==> config.mk <==
export PLATFORM = ihp-sg13g2
export DESIGN_NAME = hazard_ctrl_flat
export DESIGN_NICKNAME = d
export VERILOG_FILES = /design/src/rtl/hazard_if.sv /design/src/rtl/hazard_ctrl.sv /design/src/flat_wrapper.sv
export SDC_FILE = /design/constraint.sdc
export NUM_CORES = 1
export LEC_CHECK = 0
export BUFFER_PORTS_ARGS = -buffer_cell sg13g2_buf_2
export CAP_MARGIN = 20
export CORE_UTILIZATION = 55
export CTS_CLUSTER_DIAMETER = 40
export DETAILED_ROUTE_END_ITERATION = 10
export MAX_ROUTING_LAYER = Metal4
export PLACE_DENSITY = 0.86
export RECOVER_POWER = 100
export REMOVE_ABC_BUFFERS = 1
export SLEW_MARGIN = 25
export SYNTH_ARGS = -nofsm -noshare
export SYNTH_HDL_FRONTEND = slang
export SYNTH_SLANG_ARGS = --single-unit
==> constraint.sdc <==
create_clock -name clk -period 2.95 [get_ports clk]
set_input_delay 0.59 -clock clk [delete_from_list [all_inputs] [get_ports clk]]
set_output_delay 0.59 -clock clk [all_outputs]
set_load 0.02 [all_outputs]
==> src/rtl/hazard_if.sv <==
// Hazard controller signal bundle: ID/EX/MEM hazard inputs and pipeline enable outputs.
// The pipeline side drives through master; hazard_ctrl connects as slave.
interface hazard_if;
  logic [3:0]  ID_RegRs;
  logic [3:0]  ID_RegRt;
  logic        ID_UseRs;
  logic        ID_UseRt;
  logic        ID_MemWrite;
  logic        ID_BranchReg;
  logic        branch_taken;
  logic        EX_MemRead;
  logic        EX_RegWrite;
  logic [3:0]  EX_RegRd;
  logic        MEM_MemRead;
  logic [3:0]  MEM_RegRd;
  logic        IF_halt;
  logic        mem_busy;
  logic        PC_write;
  logic        IF_ID_write;
  logic        IF_ID_flush;
  logic        ID_EX_bubble;
  logic        pipe_write;
  logic        halted;
  logic [15:0] stall_cycles;

  modport master (
    output ID_RegRs, ID_RegRt, ID_UseRs, ID_UseRt, ID_MemWrite, ID_BranchReg, branch_taken,
           EX_MemRead, EX_RegWrite, EX_RegRd, MEM_MemRead, MEM_RegRd, IF_halt, mem_busy,
    input  PC_write, IF_ID_write, IF_ID_flush, ID_EX_bubble, pipe_write, halted, stall_cycles
  );

  modport slave (
    input  ID_RegRs, ID_RegRt, ID_UseRs, ID_UseRt, ID_MemWrite, ID_BranchReg, branch_taken,
           EX_MemRead, EX_RegWrite, EX_RegRd, MEM_MemRead, MEM_RegRd, IF_halt, mem_busy,
    output PC_write, IF_ID_write, IF_ID_flush, ID_EX_bubble, pipe_write, halted, stall_cycles
  );
endinterface

==> src/rtl/hazard_ctrl.sv <==
// Pipeline hazard/sequencing controller: load-use and BR-register stalls, branch flush,
// memory freeze, HLT drain and a saturating stall-cycle counter.
module hazard_ctrl (
  input logic    clk,
  input logic    rst,
  hazard_if.slave hz
);

  typedef enum logic [1:0] {StRun, StDrain, StHalted} state_e;

  state_e      state_q, state_d;
  logic [2:0]  cnt_q, cnt_d;
  logic [15:0] stall_cnt_q, stall_cnt_d;
  logic        load_use, br_dep, stall;

  // Register 0 is hardwired, so a zero destination never creates a dependency.
  always_comb begin
    load_use = hz.EX_MemRead && (hz.EX_RegRd != 4'd0) &&
               ((hz.ID_UseRs && (hz.EX_RegRd == hz.ID_RegRs)) ||
                (hz.ID_UseRt && !hz.ID_MemWrite && (hz.EX_RegRd == hz.ID_RegRt)));
    br_dep   = hz.ID_BranchReg &&
               ((hz.EX_RegWrite && (hz.EX_RegRd != 4'd0) && (hz.EX_RegRd == hz.ID_RegRs)) ||
                (hz.MEM_MemRead && (hz.MEM_RegRd != 4'd0) && (hz.MEM_RegRd == hz.ID_RegRs)));
    stall    = load_use || br_dep;
  end

  always_ff @(posedge clk or posedge rst) begin
    if (rst) begin
      state_q     <= StRun;
      cnt_q       <= 3'd0;
      stall_cnt_q <= 16'd0;
    end else begin
      state_q     <= state_d;
      cnt_q       <= cnt_d;
      stall_cnt_q <= stall_cnt_d;
    end
  end

  always_comb begin
    state_d = state_q;
    cnt_d   = cnt_q;
    unique case (state_q)
      StRun: begin
        // A flushed or stalled HLT is not yet committed to the drain.
        if (hz.IF_halt && !hz.mem_busy && !stall && !hz.branch_taken) begin
          state_d = StDrain;
          cnt_d   = 3'd4;
        end
      end
      StDrain: begin
        if (!hz.mem_busy) begin
          cnt_d = cnt_q - 3'd1;
          if (cnt_q == 3'd1) state_d = StHalted;
        end
      end
      StHalted: state_d = StHalted;
      default:  state_d = StRun;
    endcase
  end

  always_comb begin
    stall_cnt_d = stall_cnt_q;
    if ((state_q != StHalted) && (stall || hz.mem_busy) && (stall_cnt_q != 16'hFFFF)) begin
      stall_cnt_d = stall_cnt_q + 16'd1;
    end
  end

  always_comb begin
    hz.PC_write     = 1'b1;
    hz.IF_ID_write  = 1'b1;
    hz.IF_ID_flush  = 1'b0;
    hz.ID_EX_bubble = 1'b0;
    hz.pipe_write   = 1'b1;
    if (hz.mem_busy || (state_q == StHalted)) begin
      hz.PC_write    = 1'b0;
      hz.IF_ID_write = 1'b0;
      hz.pipe_write  = 1'b0;
    end else if (stall) begin
      // Branch outcome is ignored here: its operand is not yet available.
      hz.PC_write     = 1'b0;
      hz.IF_ID_write  = 1'b0;
      hz.ID_EX_bubble = 1'b1;
    end else if (state_q == StDrain) begin
      hz.PC_write    = 1'b0;
      hz.IF_ID_flush = 1'b1;
    end else if (hz.branch_taken) begin
      hz.IF_ID_flush = 1'b1;
    end
  end

  assign hz.halted       = (state_q == StHalted);
  assign hz.stall_cycles = stall_cnt_q;

endmodule

==> src/flat_wrapper.sv <==
// flat-port wrapper written by rule: the top's interface ports become plain ports
module hazard_ctrl_flat 
  (clk, rst, hz_ID_RegRs, hz_ID_RegRt, hz_ID_UseRs, hz_ID_UseRt, hz_ID_MemWrite, hz_ID_BranchReg, hz_branch_taken, hz_EX_MemRead, hz_EX_RegWrite, hz_EX_RegRd, hz_MEM_MemRead, hz_MEM_RegRd, hz_IF_halt, hz_mem_busy, hz_PC_write, hz_IF_ID_write, hz_IF_ID_flush, hz_ID_EX_bubble, hz_pipe_write, hz_halted, hz_stall_cycles);
  hazard_if hz_i ();
  input logic clk;
  input logic rst;
  input wire logic [$bits(hz_i.ID_RegRs)-1:0] hz_ID_RegRs;
  input wire logic [$bits(hz_i.ID_RegRt)-1:0] hz_ID_RegRt;
  input wire logic [$bits(hz_i.ID_UseRs)-1:0] hz_ID_UseRs;
  input wire logic [$bits(hz_i.ID_UseRt)-1:0] hz_ID_UseRt;
  input wire logic [$bits(hz_i.ID_MemWrite)-1:0] hz_ID_MemWrite;
  input wire logic [$bits(hz_i.ID_BranchReg)-1:0] hz_ID_BranchReg;
  input wire logic [$bits(hz_i.branch_taken)-1:0] hz_branch_taken;
  input wire logic [$bits(hz_i.EX_MemRead)-1:0] hz_EX_MemRead;
  input wire logic [$bits(hz_i.EX_RegWrite)-1:0] hz_EX_RegWrite;
  input wire logic [$bits(hz_i.EX_RegRd)-1:0] hz_EX_RegRd;
  input wire logic [$bits(hz_i.MEM_MemRead)-1:0] hz_MEM_MemRead;
  input wire logic [$bits(hz_i.MEM_RegRd)-1:0] hz_MEM_RegRd;
  input wire logic [$bits(hz_i.IF_halt)-1:0] hz_IF_halt;
  input wire logic [$bits(hz_i.mem_busy)-1:0] hz_mem_busy;
  output wire logic [$bits(hz_i.PC_write)-1:0] hz_PC_write;
  output wire logic [$bits(hz_i.IF_ID_write)-1:0] hz_IF_ID_write;
  output wire logic [$bits(hz_i.IF_ID_flush)-1:0] hz_IF_ID_flush;
  output wire logic [$bits(hz_i.ID_EX_bubble)-1:0] hz_ID_EX_bubble;
  output wire logic [$bits(hz_i.pipe_write)-1:0] hz_pipe_write;
  output wire logic [$bits(hz_i.halted)-1:0] hz_halted;
  output wire logic [$bits(hz_i.stall_cycles)-1:0] hz_stall_cycles;
  assign hz_i.ID_RegRs = hz_ID_RegRs;
  assign hz_i.ID_RegRt = hz_ID_RegRt;
  assign hz_i.ID_UseRs = hz_ID_UseRs;
  assign hz_i.ID_UseRt = hz_ID_UseRt;
  assign hz_i.ID_MemWrite = hz_ID_MemWrite;
  assign hz_i.ID_BranchReg = hz_ID_BranchReg;
  assign hz_i.branch_taken = hz_branch_taken;
  assign hz_i.EX_MemRead = hz_EX_MemRead;
  assign hz_i.EX_RegWrite = hz_EX_RegWrite;
  assign hz_i.EX_RegRd = hz_EX_RegRd;
  assign hz_i.MEM_MemRead = hz_MEM_MemRead;
  assign hz_i.MEM_RegRd = hz_MEM_RegRd;
  assign hz_i.IF_halt = hz_IF_halt;
  assign hz_i.mem_busy = hz_mem_busy;
  assign hz_PC_write = hz_i.PC_write;
  assign hz_IF_ID_write = hz_i.IF_ID_write;
  assign hz_IF_ID_flush = hz_i.IF_ID_flush;
  assign hz_ID_EX_bubble = hz_i.ID_EX_bubble;
  assign hz_pipe_write = hz_i.pipe_write;
  assign hz_halted = hz_i.halted;
  assign hz_stall_cycles = hz_i.stall_cycles;
  hazard_ctrl u_core (.clk(clk), .rst(rst), .hz(hz_i));
endmodule
==> ihp-sg13g2_excerpts/config.mk <==
# From ihp-sg13g2/config.mk (excerpt)
# A value set with ?= is a default, which the design's own settings replace.
export DONT_USE_CELLS += \
sg13g2_lgcp_1 \
sg13g2_sighold \
sg13g2_slgcp_1 \
sg13g2_dfrbp_2
export MIN_ROUTING_LAYER    ?= Metal2
export MAX_ROUTING_LAYER    ?= Metal5
==> ihp-sg13g2_excerpts/tech.lef <==
# From ihp-sg13g2/lef/sg13g2_tech.lef (excerpt)
LAYER Metal1
  TYPE ROUTING ;
  DIRECTION HORIZONTAL ;
  PITCH 0.42 ;
  WIDTH 0.16 ;
END Metal1
LAYER Metal2
  TYPE ROUTING ;
  DIRECTION VERTICAL ;
  PITCH 0.48 ;
  WIDTH 0.20 ;
END Metal2
LAYER Metal3
  TYPE ROUTING ;
  DIRECTION HORIZONTAL ;
  PITCH 0.42 ;
  WIDTH 0.20 ;
END Metal3
LAYER Metal4
  TYPE ROUTING ;
  DIRECTION VERTICAL ;
  PITCH 0.48 ;
  WIDTH 0.20 ;
END Metal4
LAYER Metal5
  TYPE ROUTING ;
  DIRECTION HORIZONTAL ;
  PITCH 0.42 ;
  WIDTH 0.20 ;
END Metal5
# From ihp-sg13g2/lef/sg13g2_stdcell.lef (excerpt)
SITE CoreSite
  CLASS CORE ;
  SIZE 0.48 BY 3.78 ;
END CoreSite
==> ihp-sg13g2_excerpts/setRC.tcl <==
# From ihp-sg13g2/setRC.tcl (excerpt)
# kohm/um and pF/um, for estimates until the routed wires are extracted.
set_layer_rc -layer Metal2 -resistance 2.53519E-03 -capacitance 1.69121E-04
set_layer_rc -layer Metal3 -resistance 1.54329E-03 -capacitance 1.82832E-04
set_layer_rc -layer Metal4 -resistance 6.31424E-04 -capacitance 1.66454E-04
set_layer_rc -layer Metal5 -resistance 6.84051E-04 -capacitance 8.57431E-05
set_wire_rc -signal -resistance 2.07259E-03 -capacitance 1.73072E-04
set_wire_rc -clock -resistance 2.48603E-03 -capacitance 1.44812E-04
==> ihp-sg13g2_excerpts/cells.lib <==
/* An excerpt, not the whole library; the values are those that the flow read. Cells: for some kinds
   of gate, the type with the most instances after synthesis of run 1. It also covers part of the
   worst setup path after synthesis of run 1. Delay tables are given for some arcs of that path, cut
   to the rows and columns near its slews and loads. Where several tables fit an arc's edges, the
   slowest sets its delay; tables that set no delay on this path are left out. The other tables are
   samples, cut to their first index points. Everything else is left out. */
/* ihp-sg13g2/lib/sg13g2_stdcell_typ_1p20V_25C.lib */
library (sg13g2_stdcell_typ_1p20V_25C) {
  delay_model : table_lookup;
  capacitive_load_unit (1,pf);
  leakage_power_unit : "1pW";
  time_unit : "1ns";
  voltage_unit : "1V";
  nom_temperature : 25;
  nom_voltage : 1.2;
  operating_conditions (sg13g2_stdcell_typ_1p20V_25C) {
    process : 1;
    temperature : 25;
    voltage : 1.2;
  }
  lu_table_template (TIMING_DELAY_7x7ds1) {
    variable_1 : input_net_transition;
    variable_2 : total_output_net_capacitance;
  }
  power_lut_template (passive_POWER_7x1ds1) {
    variable_1 : input_transition_time;
  }
  cell (sg13g2_a22oi_1) {
    area : 10.8486;
    pin (Y) {
      direction : "output";
      function : "!((A1*A2)+(B1*B2))";
      timing () {
        related_pin : "A2";
        timing_sense : negative_unate;
        timing_type : combinational;
        when : "(A1 * B1)";
        cell_rise (TIMING_DELAY_7x7ds1) {
          index_1 ("0.0186, 0.0966");
          index_2 ("0.001, 0.0234");
          values ( \
            "0.0613914, 0.19217", \
            "0.0914372, 0.225951" \
          );
        }
      }
    }
    pin (A1) {
      direction : "input";
      capacitance : 0.00310361;
      rise_capacitance : 0.00308057;
      fall_capacitance : 0.00312665;
    }
    pin (A2) {
      direction : "input";
      capacitance : 0.00309569;
      rise_capacitance : 0.00314706;
      fall_capacitance : 0.00304433;
    }
    pin (B1) {
      direction : "input";
      capacitance : 0.00303787;
      rise_capacitance : 0.00317505;
      fall_capacitance : 0.0029007;
    }
    pin (B2) {
      direction : "input";
      capacitance : 0.00301539;
      rise_capacitance : 0.00307879;
      fall_capacitance : 0.002952;
    }
  }
  cell (sg13g2_and2_1) {
    area : 9.072;
    pin (X) {
      direction : "output";
      function : "(A*B)";
      timing () {
        related_pin : "B";
        timing_sense : positive_unate;
        timing_type : combinational;
        cell_rise (TIMING_DELAY_7x7ds1) {
          index_1 ("0.0966, 0.174, 0.3294, 0.6408");
          index_2 ("0.001, 0.0234");
          values ( \
            "0.101782, 0.171414", \
            "0.12286, 0.19369", \
            "0.153264, 0.226618", \
            "0.194895, 0.275986" \
          );
        }
      }
    }
    pin (A) {
      direction : "input";
      capacitance : 0.00254256;
      rise_capacitance : 0.00254437;
      fall_capacitance : 0.00254074;
    }
    pin (B) {
      direction : "input";
      capacitance : 0.00253612;
      rise_capacitance : 0.0025895;
      fall_capacitance : 0.00248274;
    }
  }
  cell (sg13g2_dfrbpq_1) {
    area : 48.9888;
    cell_leakage_power : 510.516;
    pin (Q) {
      direction : "output";
      function : "IQ";
    }
    pin (CLK) {
      direction : "input";
      capacitance : 0.00276968;
      rise_capacitance : 0.00296935;
      fall_capacitance : 0.00253673;
      internal_power () {
        rise_power (passive_POWER_7x1ds1) {
          index_1 ("0.0186, 0.0966");
          values ( \
            "0.0110468, 0.0106605" \
          );
        }
      }
    }
    pin (D) {
      direction : "input";
      capacitance : 0.00141962;
      rise_capacitance : 0.00140953;
      fall_capacitance : 0.00142972;
    }
    pin (RESET_B) {
      direction : "input";
      capacitance : 0.00508666;
      rise_capacitance : 0.00509659;
      fall_capacitance : 0.00507838;
    }
    ff (IQ,IQN) {
      clear : "RESET_B'";
      clocked_on : "CLK";
      next_state : "D";
    }
  }
  cell (sg13g2_nand2_1) {
    area : 7.2576;
    cell_leakage_power : 81.2456;
    pin (Y) {
      direction : "output";
      function : "!(A*B)";
      timing () {
        related_pin : "A";
        timing_sense : negative_unate;
        timing_type : combinational;
        cell_fall (TIMING_DELAY_7x7ds1) {
          index_1 ("0.0966, 0.174");
          index_2 ("0.001, 0.0234");
          values ( \
            "0.0529312, 0.165599", \
            "0.0657727, 0.201198" \
          );
        }
      }
    }
    pin (A) {
      direction : "input";
      capacitance : 0.00288593;
      rise_capacitance : 0.00292764;
      fall_capacitance : 0.00284422;
    }
    pin (B) {
      direction : "input";
      capacitance : 0.00297812;
      rise_capacitance : 0.00309603;
      fall_capacitance : 0.0028602;
    }
  }
  cell (sg13g2_nor3_1) {
    area : 9.072;
    cell_leakage_power : 95.0841;
    pin (Y) {
      direction : "output";
      function : "!(A+B+C)";
      timing () {
        related_pin : "A";
        timing_sense : negative_unate;
        timing_type : combinational;
        cell_rise (TIMING_DELAY_7x7ds1) {
          index_1 ("0.0186, 0.0966");
          index_2 ("0.001, 0.0234, 0.039");
          values ( \
            "0.0767666, 0.275602, 0.412142", \
            "0.10234, 0.302984, 0.439952" \
          );
        }
      }
    }
    pin (A) {
      direction : "input";
      capacitance : 0.00301098;
      rise_capacitance : 0.00297013;
      fall_capacitance : 0.00305182;
    }
    pin (B) {
      direction : "input";
      capacitance : 0.00302226;
      rise_capacitance : 0.00301265;
      fall_capacitance : 0.00303188;
    }
    pin (C) {
      direction : "input";
      capacitance : 0.00289876;
      rise_capacitance : 0.00297618;
      fall_capacitance : 0.00282134;
    }
  }
  cell (sg13g2_xor2_1) {
    area : 14.5152;
    cell_leakage_power : 184.817;
    pin (X) {
      direction : "output";
      function : "(A^B)";
    }
    pin (A) {
      direction : "input";
      capacitance : 0.00574527;
      rise_capacitance : 0.00581365;
      fall_capacitance : 0.00567688;
    }
    pin (B) {
      direction : "input";
      capacitance : 0.00513561;
      rise_capacitance : 0.00521677;
      fall_capacitance : 0.00505445;
    }
  }
}
Word level (Yosys, flattened, before mapping)
Index checks and enable logic that the tools add are counted.
{ "word_totals": {"regBits": 21, "in_bits": 28, "out_inout_bits": 22, "wordCells": 65} }
{ "classes": {"addsub": 2, "mux": 19, "n_eq_ne": 11, "n_reduce_logical": 30} }
{ "op_table": {"columns": ["op", "n"], "rows": [
  ["adder 16 x 1 -> 16 bit (second input constant)", 1],
  ["inequality test 16 bit (second input constant)", 1],
  ["logical AND 1 bit", 15],
  ["equality test 4 bit", 3],
  ["2-to-1 mux 1 bit", 12],
  ["nonzero test 4 bit", 2],
  ["2-to-1 mux 2 bit", 3],
  ["2-to-1 mux 3 bit", 2],
  ["case mux 2 bit (3 select lines)", 1],
  ["case mux 3 bit (2 select lines)", 1],
  ["AND reduction 3 bit", 2],
  ["logical OR 1 bit", 5],
  ["zero test 1 bit", 4],
  ["inequality test 2 x 1 -> 1 bit (second input constant)", 2],
  ["inequality test 2 bit (second input constant)", 2],
  ["equality test 3 x 1 -> 1 bit (second input constant)", 1],
  ["subtractor 3 x 1 -> 3 bit (second input constant)", 1],
  ["equality test 2 x 1 -> 1 bit (second input constant)", 1],
  ["equality test 2 bit (second input constant)", 1],
  ["zero test 2 bit", 1],
  ["nonzero test 2 bit", 1]
]} }

Depth between registers and ports, before layout
Gate-level depths: netlist of run 1.
{ "logic_depth": {"word_depth": 11, "mapped_depth": 8, "depth_no_buf": 6} }

Worst setup path before layout of run 1
No wires, ideal clock.
{ "synth_path": {"path_kind": "input-to-output", "start": "input port hz_ID_RegRs[0]", "end": "output port hz_PC_write", "path_stages": 6, "arrival_time_ps": 1366, "path_slack_ps": 994, "n_path_buf": 0, "t_required_ps": 2360, "cell_sequence": "nor3_1 o21ai_1 a22oi_1 nand2_1 nor2b_1 and2_1"} }
{ "synth_between": {"elab_chain_cells": 7, "word_cells_on_any_way": 12, "cone_classes": "eq/ne: 2; mux: 2; reduce/logical: 8"} }
{ "synth_lines": {"columns": ["item", "line", "rtl"], "rows": [
  ["start, declared", "flat_wrapper.sv:7", "input wire logic [$bits(hz_i.ID_RegRs)-1:0] hz_ID_RegRs;"],
  ["equality test 4 bit (on tied branches)", "hazard_ctrl.sv:19, hazard_ctrl.sv:22, hazard_ctrl.sv:23", null],
  ["logical AND 1 bit (on tied branches)", "hazard_ctrl.sv:19, hazard_ctrl.sv:22, hazard_ctrl.sv:23", null],
  ["logical OR 1 bit (on tied branches)", "hazard_ctrl.sv:19, hazard_ctrl.sv:22", null],
  ["logical AND 1 bit (on tied branches)", "hazard_ctrl.sv:18, hazard_ctrl.sv:21", null],
  ["logical OR 1 bit (*)", "hazard_ctrl.sv:24", "stall = load_use || br_dep;"],
  ["2-to-1 mux 1 bit (*)", "hazard_ctrl.sv:78", "end else if (stall) begin"],
  ["2-to-1 mux 1 bit (*)", "hazard_ctrl.sv:74", "if (hz.mem_busy || (state_q == StHalted)) begin"],
  ["end, declared", "flat_wrapper.sv:21", "output wire logic [$bits(hz_i.PC_write)-1:0] hz_PC_write;"]
]} }
Every way passes the cells marked *; elsewhere a longest branch is shown, timed or not.

Worst setup path in the final report of run 1
{ "layout_path": {"start": "input port hz_EX_RegRd[1]", "end": "output port hz_PC_write"} }
{ "layout_between": {"elab_chain_cells": 8, "word_cells_on_any_way": 15, "cone_classes": "eq/ne: 2; mux: 2; reduce/logical: 11"} }
{ "layout_lines": {"columns": ["item", "line", "rtl"], "rows": [
  ["start, declared", "flat_wrapper.sv:16", "input wire logic [$bits(hz_i.EX_RegRd)-1:0] hz_EX_RegRd;"],
  ["nonzero test 4 bit", "hazard_ctrl.sv:18, hazard_ctrl.sv:22", null],
  ["logical AND 1 bit (2 in a row)", "hazard_ctrl.sv:22", "((hz.EX_RegWrite && (hz.EX_RegRd != 4'd0) && (hz.EX_RegRd == hz.ID_RegRs)) ||"],
  ["logical OR 1 bit", "hazard_ctrl.sv:22", null],
  ["logical AND 1 bit", "hazard_ctrl.sv:21", "br_dep = hz.ID_BranchReg &&"],
  ["logical OR 1 bit (*)", "hazard_ctrl.sv:24", null],
  ["2-to-1 mux 1 bit (*)", "hazard_ctrl.sv:78", null],
  ["2-to-1 mux 1 bit (*)", "hazard_ctrl.sv:74", null]
]} }
Marks and branches as above.

Cells and area after synthesis of run 1, for the excerpt's cell types
{ "synth_cell_usage": {"columns": ["cell", "n", "area_um2"], "rows": [
  ["dfrbpq_1", 21, 1028.8],
  ["xor2_1", 20, 290.3],
  ["nand2_1", 11, 79.8],
  ["nor3_1", 8, 72.6],
  ["and2_1", 6, 54.4],
  ["a22oi_1", 2, 21.7],
  ["other types (22)", 69, 798.3],
  ["all cells", 137, 2345.9]
]} }

Worst setup path after synthesis of run 1, arc by arc
No wires, ideal clock.
{ "synth_path_start": {"path_kind": "input-to-output", "port_arrival_ns": 0.5900} }
{ "synth_path_arcs": {"columns": ["cell", "arc", "edge_in_out", "input_transition_ns", "load_cap_pF", "cell_delay_ns"], "rows": [
  ["nor3_1", "A->Y", "fall->rise", 0.0000, 0.0035, 0.0925],
  ["o21ai_1", "A1->Y", "rise->fall", 0.0821, 0.0030, 0.0775],
  ["a22oi_1", "A2->Y", "fall->rise", 0.0446, 0.0086, 0.1159],
  ["nand2_1", "A->Y", "rise->fall", 0.1124, 0.0082, 0.0935],
  ["nor2b_1", "A->Y", "fall->rise", 0.0734, 0.0251, 0.2029],
  ["and2_1", "B->X", "rise->rise", 0.2231, 0.0200, 0.1932]
]} }
{ "synth_capture": {"arrival_time_ns": 1.3655, "t_required_ns": 2.3600, "path_slack_ns": 0.9945} }

==> impl_metrics.json, run 1 <==
{
  "worst_clock_skew_ps": 12.78,
  "p_leak_uw": 0.08493,
  "crit_fanout": 4,
  "min_from": "u_core.hz.stall_cycles[5]",
  "period_minus_slack_ps": 2133,
  "core_area_um2": 3919,
  "final_area_um2": 2718,
  "rrSetupSlack_ps": 1670,
  "cp-start-kind": "primary input",
  "clkSinkCount": 21,
  "die-area_um2": 10060,
  "rr_worst_depth": 6,
  "tns_ps": 0,
  "relSlewSlack_pct": 90.17,
  "dpl-instance-area_um2": 2751,
  "postCtsSetupRepairBufs": 0,
  "seq_area_frac_synth_pct": 43.85,
  "setup_viol": 0,
  "power.density_nw_per_um2": 339.3,
  "cts_resized": 0,
  "viasPerCell": 5.954,
  "post_drt_wl_per_cell_um": 24.23,
  "drt-pass1-iter-count": 4,
  "grt_overflow": 0,
  "rsz0062_at_grt": "no",
  "fp.dieH_um": 100.3,
  "numCtsBuffers": 5,
  "routabilityCongestion": 0.6095,
  "die_w_um": 100.3,
  "fanout_violations": 0,
  "r2r_end": "u_core.hz.stall_cycles[12]",
  "hold_path.class": "reg -> reg",
  "ys_ff_latch": 21,
  "io_pins": 50,
  "cts_max_path_buffers": 2,
  "nWellTaps": 0,
  "drt-initial-drc-count": 32,
  "cts_tree": "built",
  "area_growth_pct": 15.85,
  "layout_common_cells": "30 x buf_2, 28 x buf_1, 21 x dfrbpq_1",
  "synth_cells": 137,
  "wirelength_um": 4750,
  "cts_hold_buffers": 0,
  "r2r_start": "u_core.hz.stall_cycles[3]",
  "startpoint": "hz_EX_RegRd[1]",
  "clk_latency_ps": 200,
  "drc_errors": 0,
  "synth_area_um2": 2346,
  "ctsHtreeMaxLevel": 2,
  "drive_above_1_share_pct": 17.35,
  "final_nets": 223,
  "rows": 16,
  "ys_types": 28,
  "vias": 1167,
  "grt_max_degree": 9,
  "drv_slew": 0,
  "initial_core_util_pct": 59.86,
  "diodes": 0,
  "maxCapViolCount": 0,
  "grt_pass1_vias": 1169,
  "dpl.hpwl_um": 4027,
  "finalHoldViolations": 0,
  "drtAntennaViolNets": 0,
  "outcome": "completed",
  "crit_end": "hz_PC_write",
  "fmax_mhz": 468.8,
  "yosys_warnings": 1,
  "arrival_ps": 1540,
  "critPathCaptureType": "output pin",
  "clk_root_buffer_cell": "buf_2",
  "max_slew.worst_pin.slew_ps": 246.4,
  "track_usage_pct": 9.757,
  "vdd_ir_drop_max_uv": 5381,
  "required_ps": 2360,
  "antenna_found_initial": 0,
  "critical_path_class": "in -> out",
  "grt_pass1_wl_um": 7588,
  "io_buffers": 49,
  "final_common_cell": "buf_2",
  "synth.avg_cell_area_um2": 17.12,
  "clk_pin_slew_worst_paths_ps": 60,
  "finalCritPeriodShare_pct": 72.31
}
[routing by layer]
metal / GRT usage, % / wire [um] / vias to the layer above / share of wire, %
Metal4: 0 / 107 / 0 / 2.3
Metal2: 20.66 / 2860 / 539 / 60
Metal3: 8.892 / 1782 / 29 / 38
Metal5: - / 0 / - / 0
Metal1: - / - / 599 / -
[Yosys cell counts, drive strengths merged]
library cell	number	area (um2)
a22oi	2	21.70
o21ai	6	54.43
nand4	3	32.66
nand3	3	27.22
and2	6	54.43
or3	1	12.70
inv	7	38.10
dfrbpq	21	1029
or2	2	21.77
xor2	20	290.3
and3	3	38.10
nor2b	4	36.29
xnor2	5	72.58
nor3	10	105.2
buf	2	68.95
and4	1	14.52
a21oi	2	18.14
nor2	8	65.32
nor4	7	119.8
nand2	11	79.83
nand3b	4	50.80
a21o	1	12.70
nand2b	7	63.50
mux2	1	18.14
[cells by family after synthesis]
kind of cell,synth area share [%]
AO/OA/AOI/OAI,4.560
XOR/XNOR,15.47
buffers and inverters,4.563
flip-flops,43.85
multiplexers,0.7734
AND/OR/NAND/NOR,30.78
[critical path, stage by stage]
cell and delay (ps):
buf_1 100, nor3_1 140, o21ai_1 100, a22oi_1 130
nand2_1 130, nor2b_1 120, and2_1 110, buf_1 120
[registers in the layout, indices dropped and copies added, names as in the netlist]
register	cells
u_core.hz.stall_cycles	16
u_core.cnt_q	3
u_core.state_q	2
[metrics by stage]
step                util (%)  cells  total power, uW  hold slack, ps  worst slack (ps)
floorplan                  -    135            736.7           289.0             994.5
global placement       70.19    188            836.3           278.2             955.0
detailed placement     70.19    188            852.6           281.9             895.7
CTS                    71.76    196            947.9           296.9             892.1
global route           69.35    196            969.5           307.8             720.7
finish                 69.35    196            922.2           295.4             816.8
[where the power goes]
group          internal, uW  switching (uW)
sequential              507            51.9
combinational           113             149
clock                  37.0            63.8
[area by class of cell]
cell class                      count  area [um2]
Sequential cell                    21        1029
Clock inverter                      3       16.33
Inverter                            7       38.10
Clock buffer                        5       45.36
Timing Repair Buffer               53       430.0
Fill cell                         219        1201
Multi-Input combinational cell    107        1159
[worst min-delay path by stage]
stage,end,cells past startpoint,slack (ps)
3_3_place_gp,u_core.hz.stall_cycles[4],1,280
2_1_floorplan,u_core.cnt_q[0],2,290
4_1_cts,u_core.hz.stall_cycles[5],1,300
3_5_place_dp,u_core.hz.stall_cycles[4],1,280
5_1_grt,u_core.hz.stall_cycles[5],1,310
6_report,u_core.hz.stall_cycles[5],1,300
Power figures use the tool's default switching activity.
==> run 2, diff against run 1 <==
Settings changed: CORE_UTILIZATION 55 to 51, PLACE_DENSITY 0.86 to 0.81.
Clock period 2.95 ns to 2.1 ns, I/O delays scaled along.
==> impl_metrics.json, run 2 (synthesis gave the netlist of run 1 again) <==
{
  "arrival_ps": 1350,
  "drt-pass1-iter-count": 4,
  "drv_slew": 0,
  "die-area_um2": 10570,
  "critical_path_class": "in -> out",
  "tns_ps": 0,
  "postCtsSetupRepairBufs": 0,
  "grt_max_degree": 9,
  "viasPerCell": 5.760,
  "initial_core_util_pct": 54.33,
  "drive_above_1_share_pct": 17.86,
  "max_slew.worst_pin.slew_ps": 224.6,
  "use_metal3_pct": 8.629,
  "rr_worst_depth": 6,
  "maxCapViolCount": 0,
  "period_minus_slack_ps": 1766,
  "hold_path.class": "reg -> reg",
  "worst_slack_ps": 334.4,
  "fmax_mhz": 566.4,
  "vias": 1129,
  "use_metal4_pct": 0,
  "setup_viol": 0,
  "die_w_um": 102.8,
  "io_buffers": 49,
  "relSlewSlack_pct": 91.04,
  "clk_pin_slew_worst_paths_ps": 60,
  "diodes": 0,
  "fp.dieH_um": 102.8,
  "rsz0062_at_grt": "no",
  "r2r_start": "u_core.hz.stall_cycles[3]",
  "finalCritPeriodShare_pct": 84.08,
  "routabilityCongestion": 0.6123,
  "ctsHtreeMaxLevel": 2,
  "gr-usage-metal2_pct": 18.96,
  "track_usage_pct": 9.136,
  "cts_hold_buffers": 0,
  "cp-start-kind": "primary input",
  "grt_pass1_vias": 1167,
  "outcome": "completed",
  "clkSinkCount": 21,
  "drtAntennaViolNets": 0,
  "post_drt_wl_per_cell_um": 24.21,
  "required_ps": 1680,
  "grt_pass1_wl_um": 7473,
  "drc_errors": 0,
  "grt_overflow": 0,
  "power.density_nw_per_um2": 473.1,
  "rows": 17,
  "crit_end": "hz_PC_write",
  "utilization_pct": 62.98,
  "dpl-instance-area_um2": 2751,
  "startpoint": "hz_EX_RegRd[1]",
  "cts_resized": 0,
  "cts_tree": "built",
  "area_growth_pct": 15.93,
  "dp_slack_ps": 386.0,
  "finalHoldViolations": 0,
  "vdd_ir_drop_max_uv": 11350,
  "crit_fanout": 4,
  "numCtsBuffers": 5,
  "final_area_um2": 2720,
  "final_common_cell": "buf_2",
  "layout_common_cells": "31 x buf_2, 27 x buf_1, 21 x dfrbpq_1",
  "p_total_uw": 1287,
  "worst_clock_skew_ps": 2.776,
  "largest_reg_flops": 16,
  "p_leak_uw": 0.1103,
  "antenna_found_initial": 0,
  "core_area_um2": 4318,
  "min_from": "u_core.hz.stall_cycles[4]",
  "dpl.hpwl_um": 4056,
  "grt_busiest_layer": "Metal2",
  "critPathCaptureType": "output pin",
  "wirelength_um": 4745,
  "drt-initial-drc-count": 67,
  "io_pins": 50,
  "clk_latency_ps": 190,
  "clk_root_buffer_cell": "buf_2",
  "final_nets": 223,
  "fanout_violations": 0,
  "r2r_end": "u_core.hz.stall_cycles[12]",
  "rrSetupSlack_ps": 860,
  "cts_max_path_buffers": 2,
  "nWellTaps": 0
}
## run 2: cell types whose count changed in the layout (fill, tap and decap cells not counted)
cell	previous run	this run
buf_1	28	27
buf_2	30	31
## run 2: cell type report
cell class,instances,area (um2)
clock buffers,5,45.36
clock inverters,3,16.33
fillers,247,1598
inverters,7,38.10
multi-input cells,107,1159
flip-flops and latches,21,1029
repair buffers,53,431.8
## run 2: report_power, final
group / total (uW) / switching (uW) / internal, uW
registers: 782 / 68.9 / 713
logic: 366 / 207 / 159
clock network: 139 / 87.1 / 51.9
## run 2: routing by layer
| metal | routed length [um] | share of wire [%] | up-vias |
|---|---|---|---|
| Metal5 | 0 | 0 | - |
| Metal4 | 115 | 2.4 | 0 |
| Metal3 | 1751 | 37 | 23 |
| Metal2 | 2879 | 61 | 507 |
| Metal1 | - | - | 599 |
## run 2: how the worst min path moves through the flow
stage | endpoint | slack [ps] | cells after the start
2_1_floorplan | u_core.cnt_q[0] | 290 | 2
3_3_place_gp | u_core.hz.stall_cycles[12] | 280 | 1
3_5_place_dp | u_core.hz.stall_cycles[4] | 280 | 1
4_1_cts | u_core.hz.stall_cycles[4] | 300 | 1
5_1_grt | u_core.hz.stall_cycles[4] | 320 | 1
6_report | u_core.hz.stall_cycles[4] | 290 | 1
## run 2: per-stage QoR
step | std cells | hold slack (ps)
CTS | 196 | 298.5
global placement | 188 | 276.9
floorplan | 135 | 289.0
finish | 196 | 292.4
detailed placement | 188 | 281.6
global route | 196 | 316.0
## run 2: critical path, stage by stage
cell	delay, ps
buf_1	100
xor2_1	150
nor4_1	80
a22oi_1	130
nand2_1	110
nor2b_1	110
and2_1	120
buf_1	120
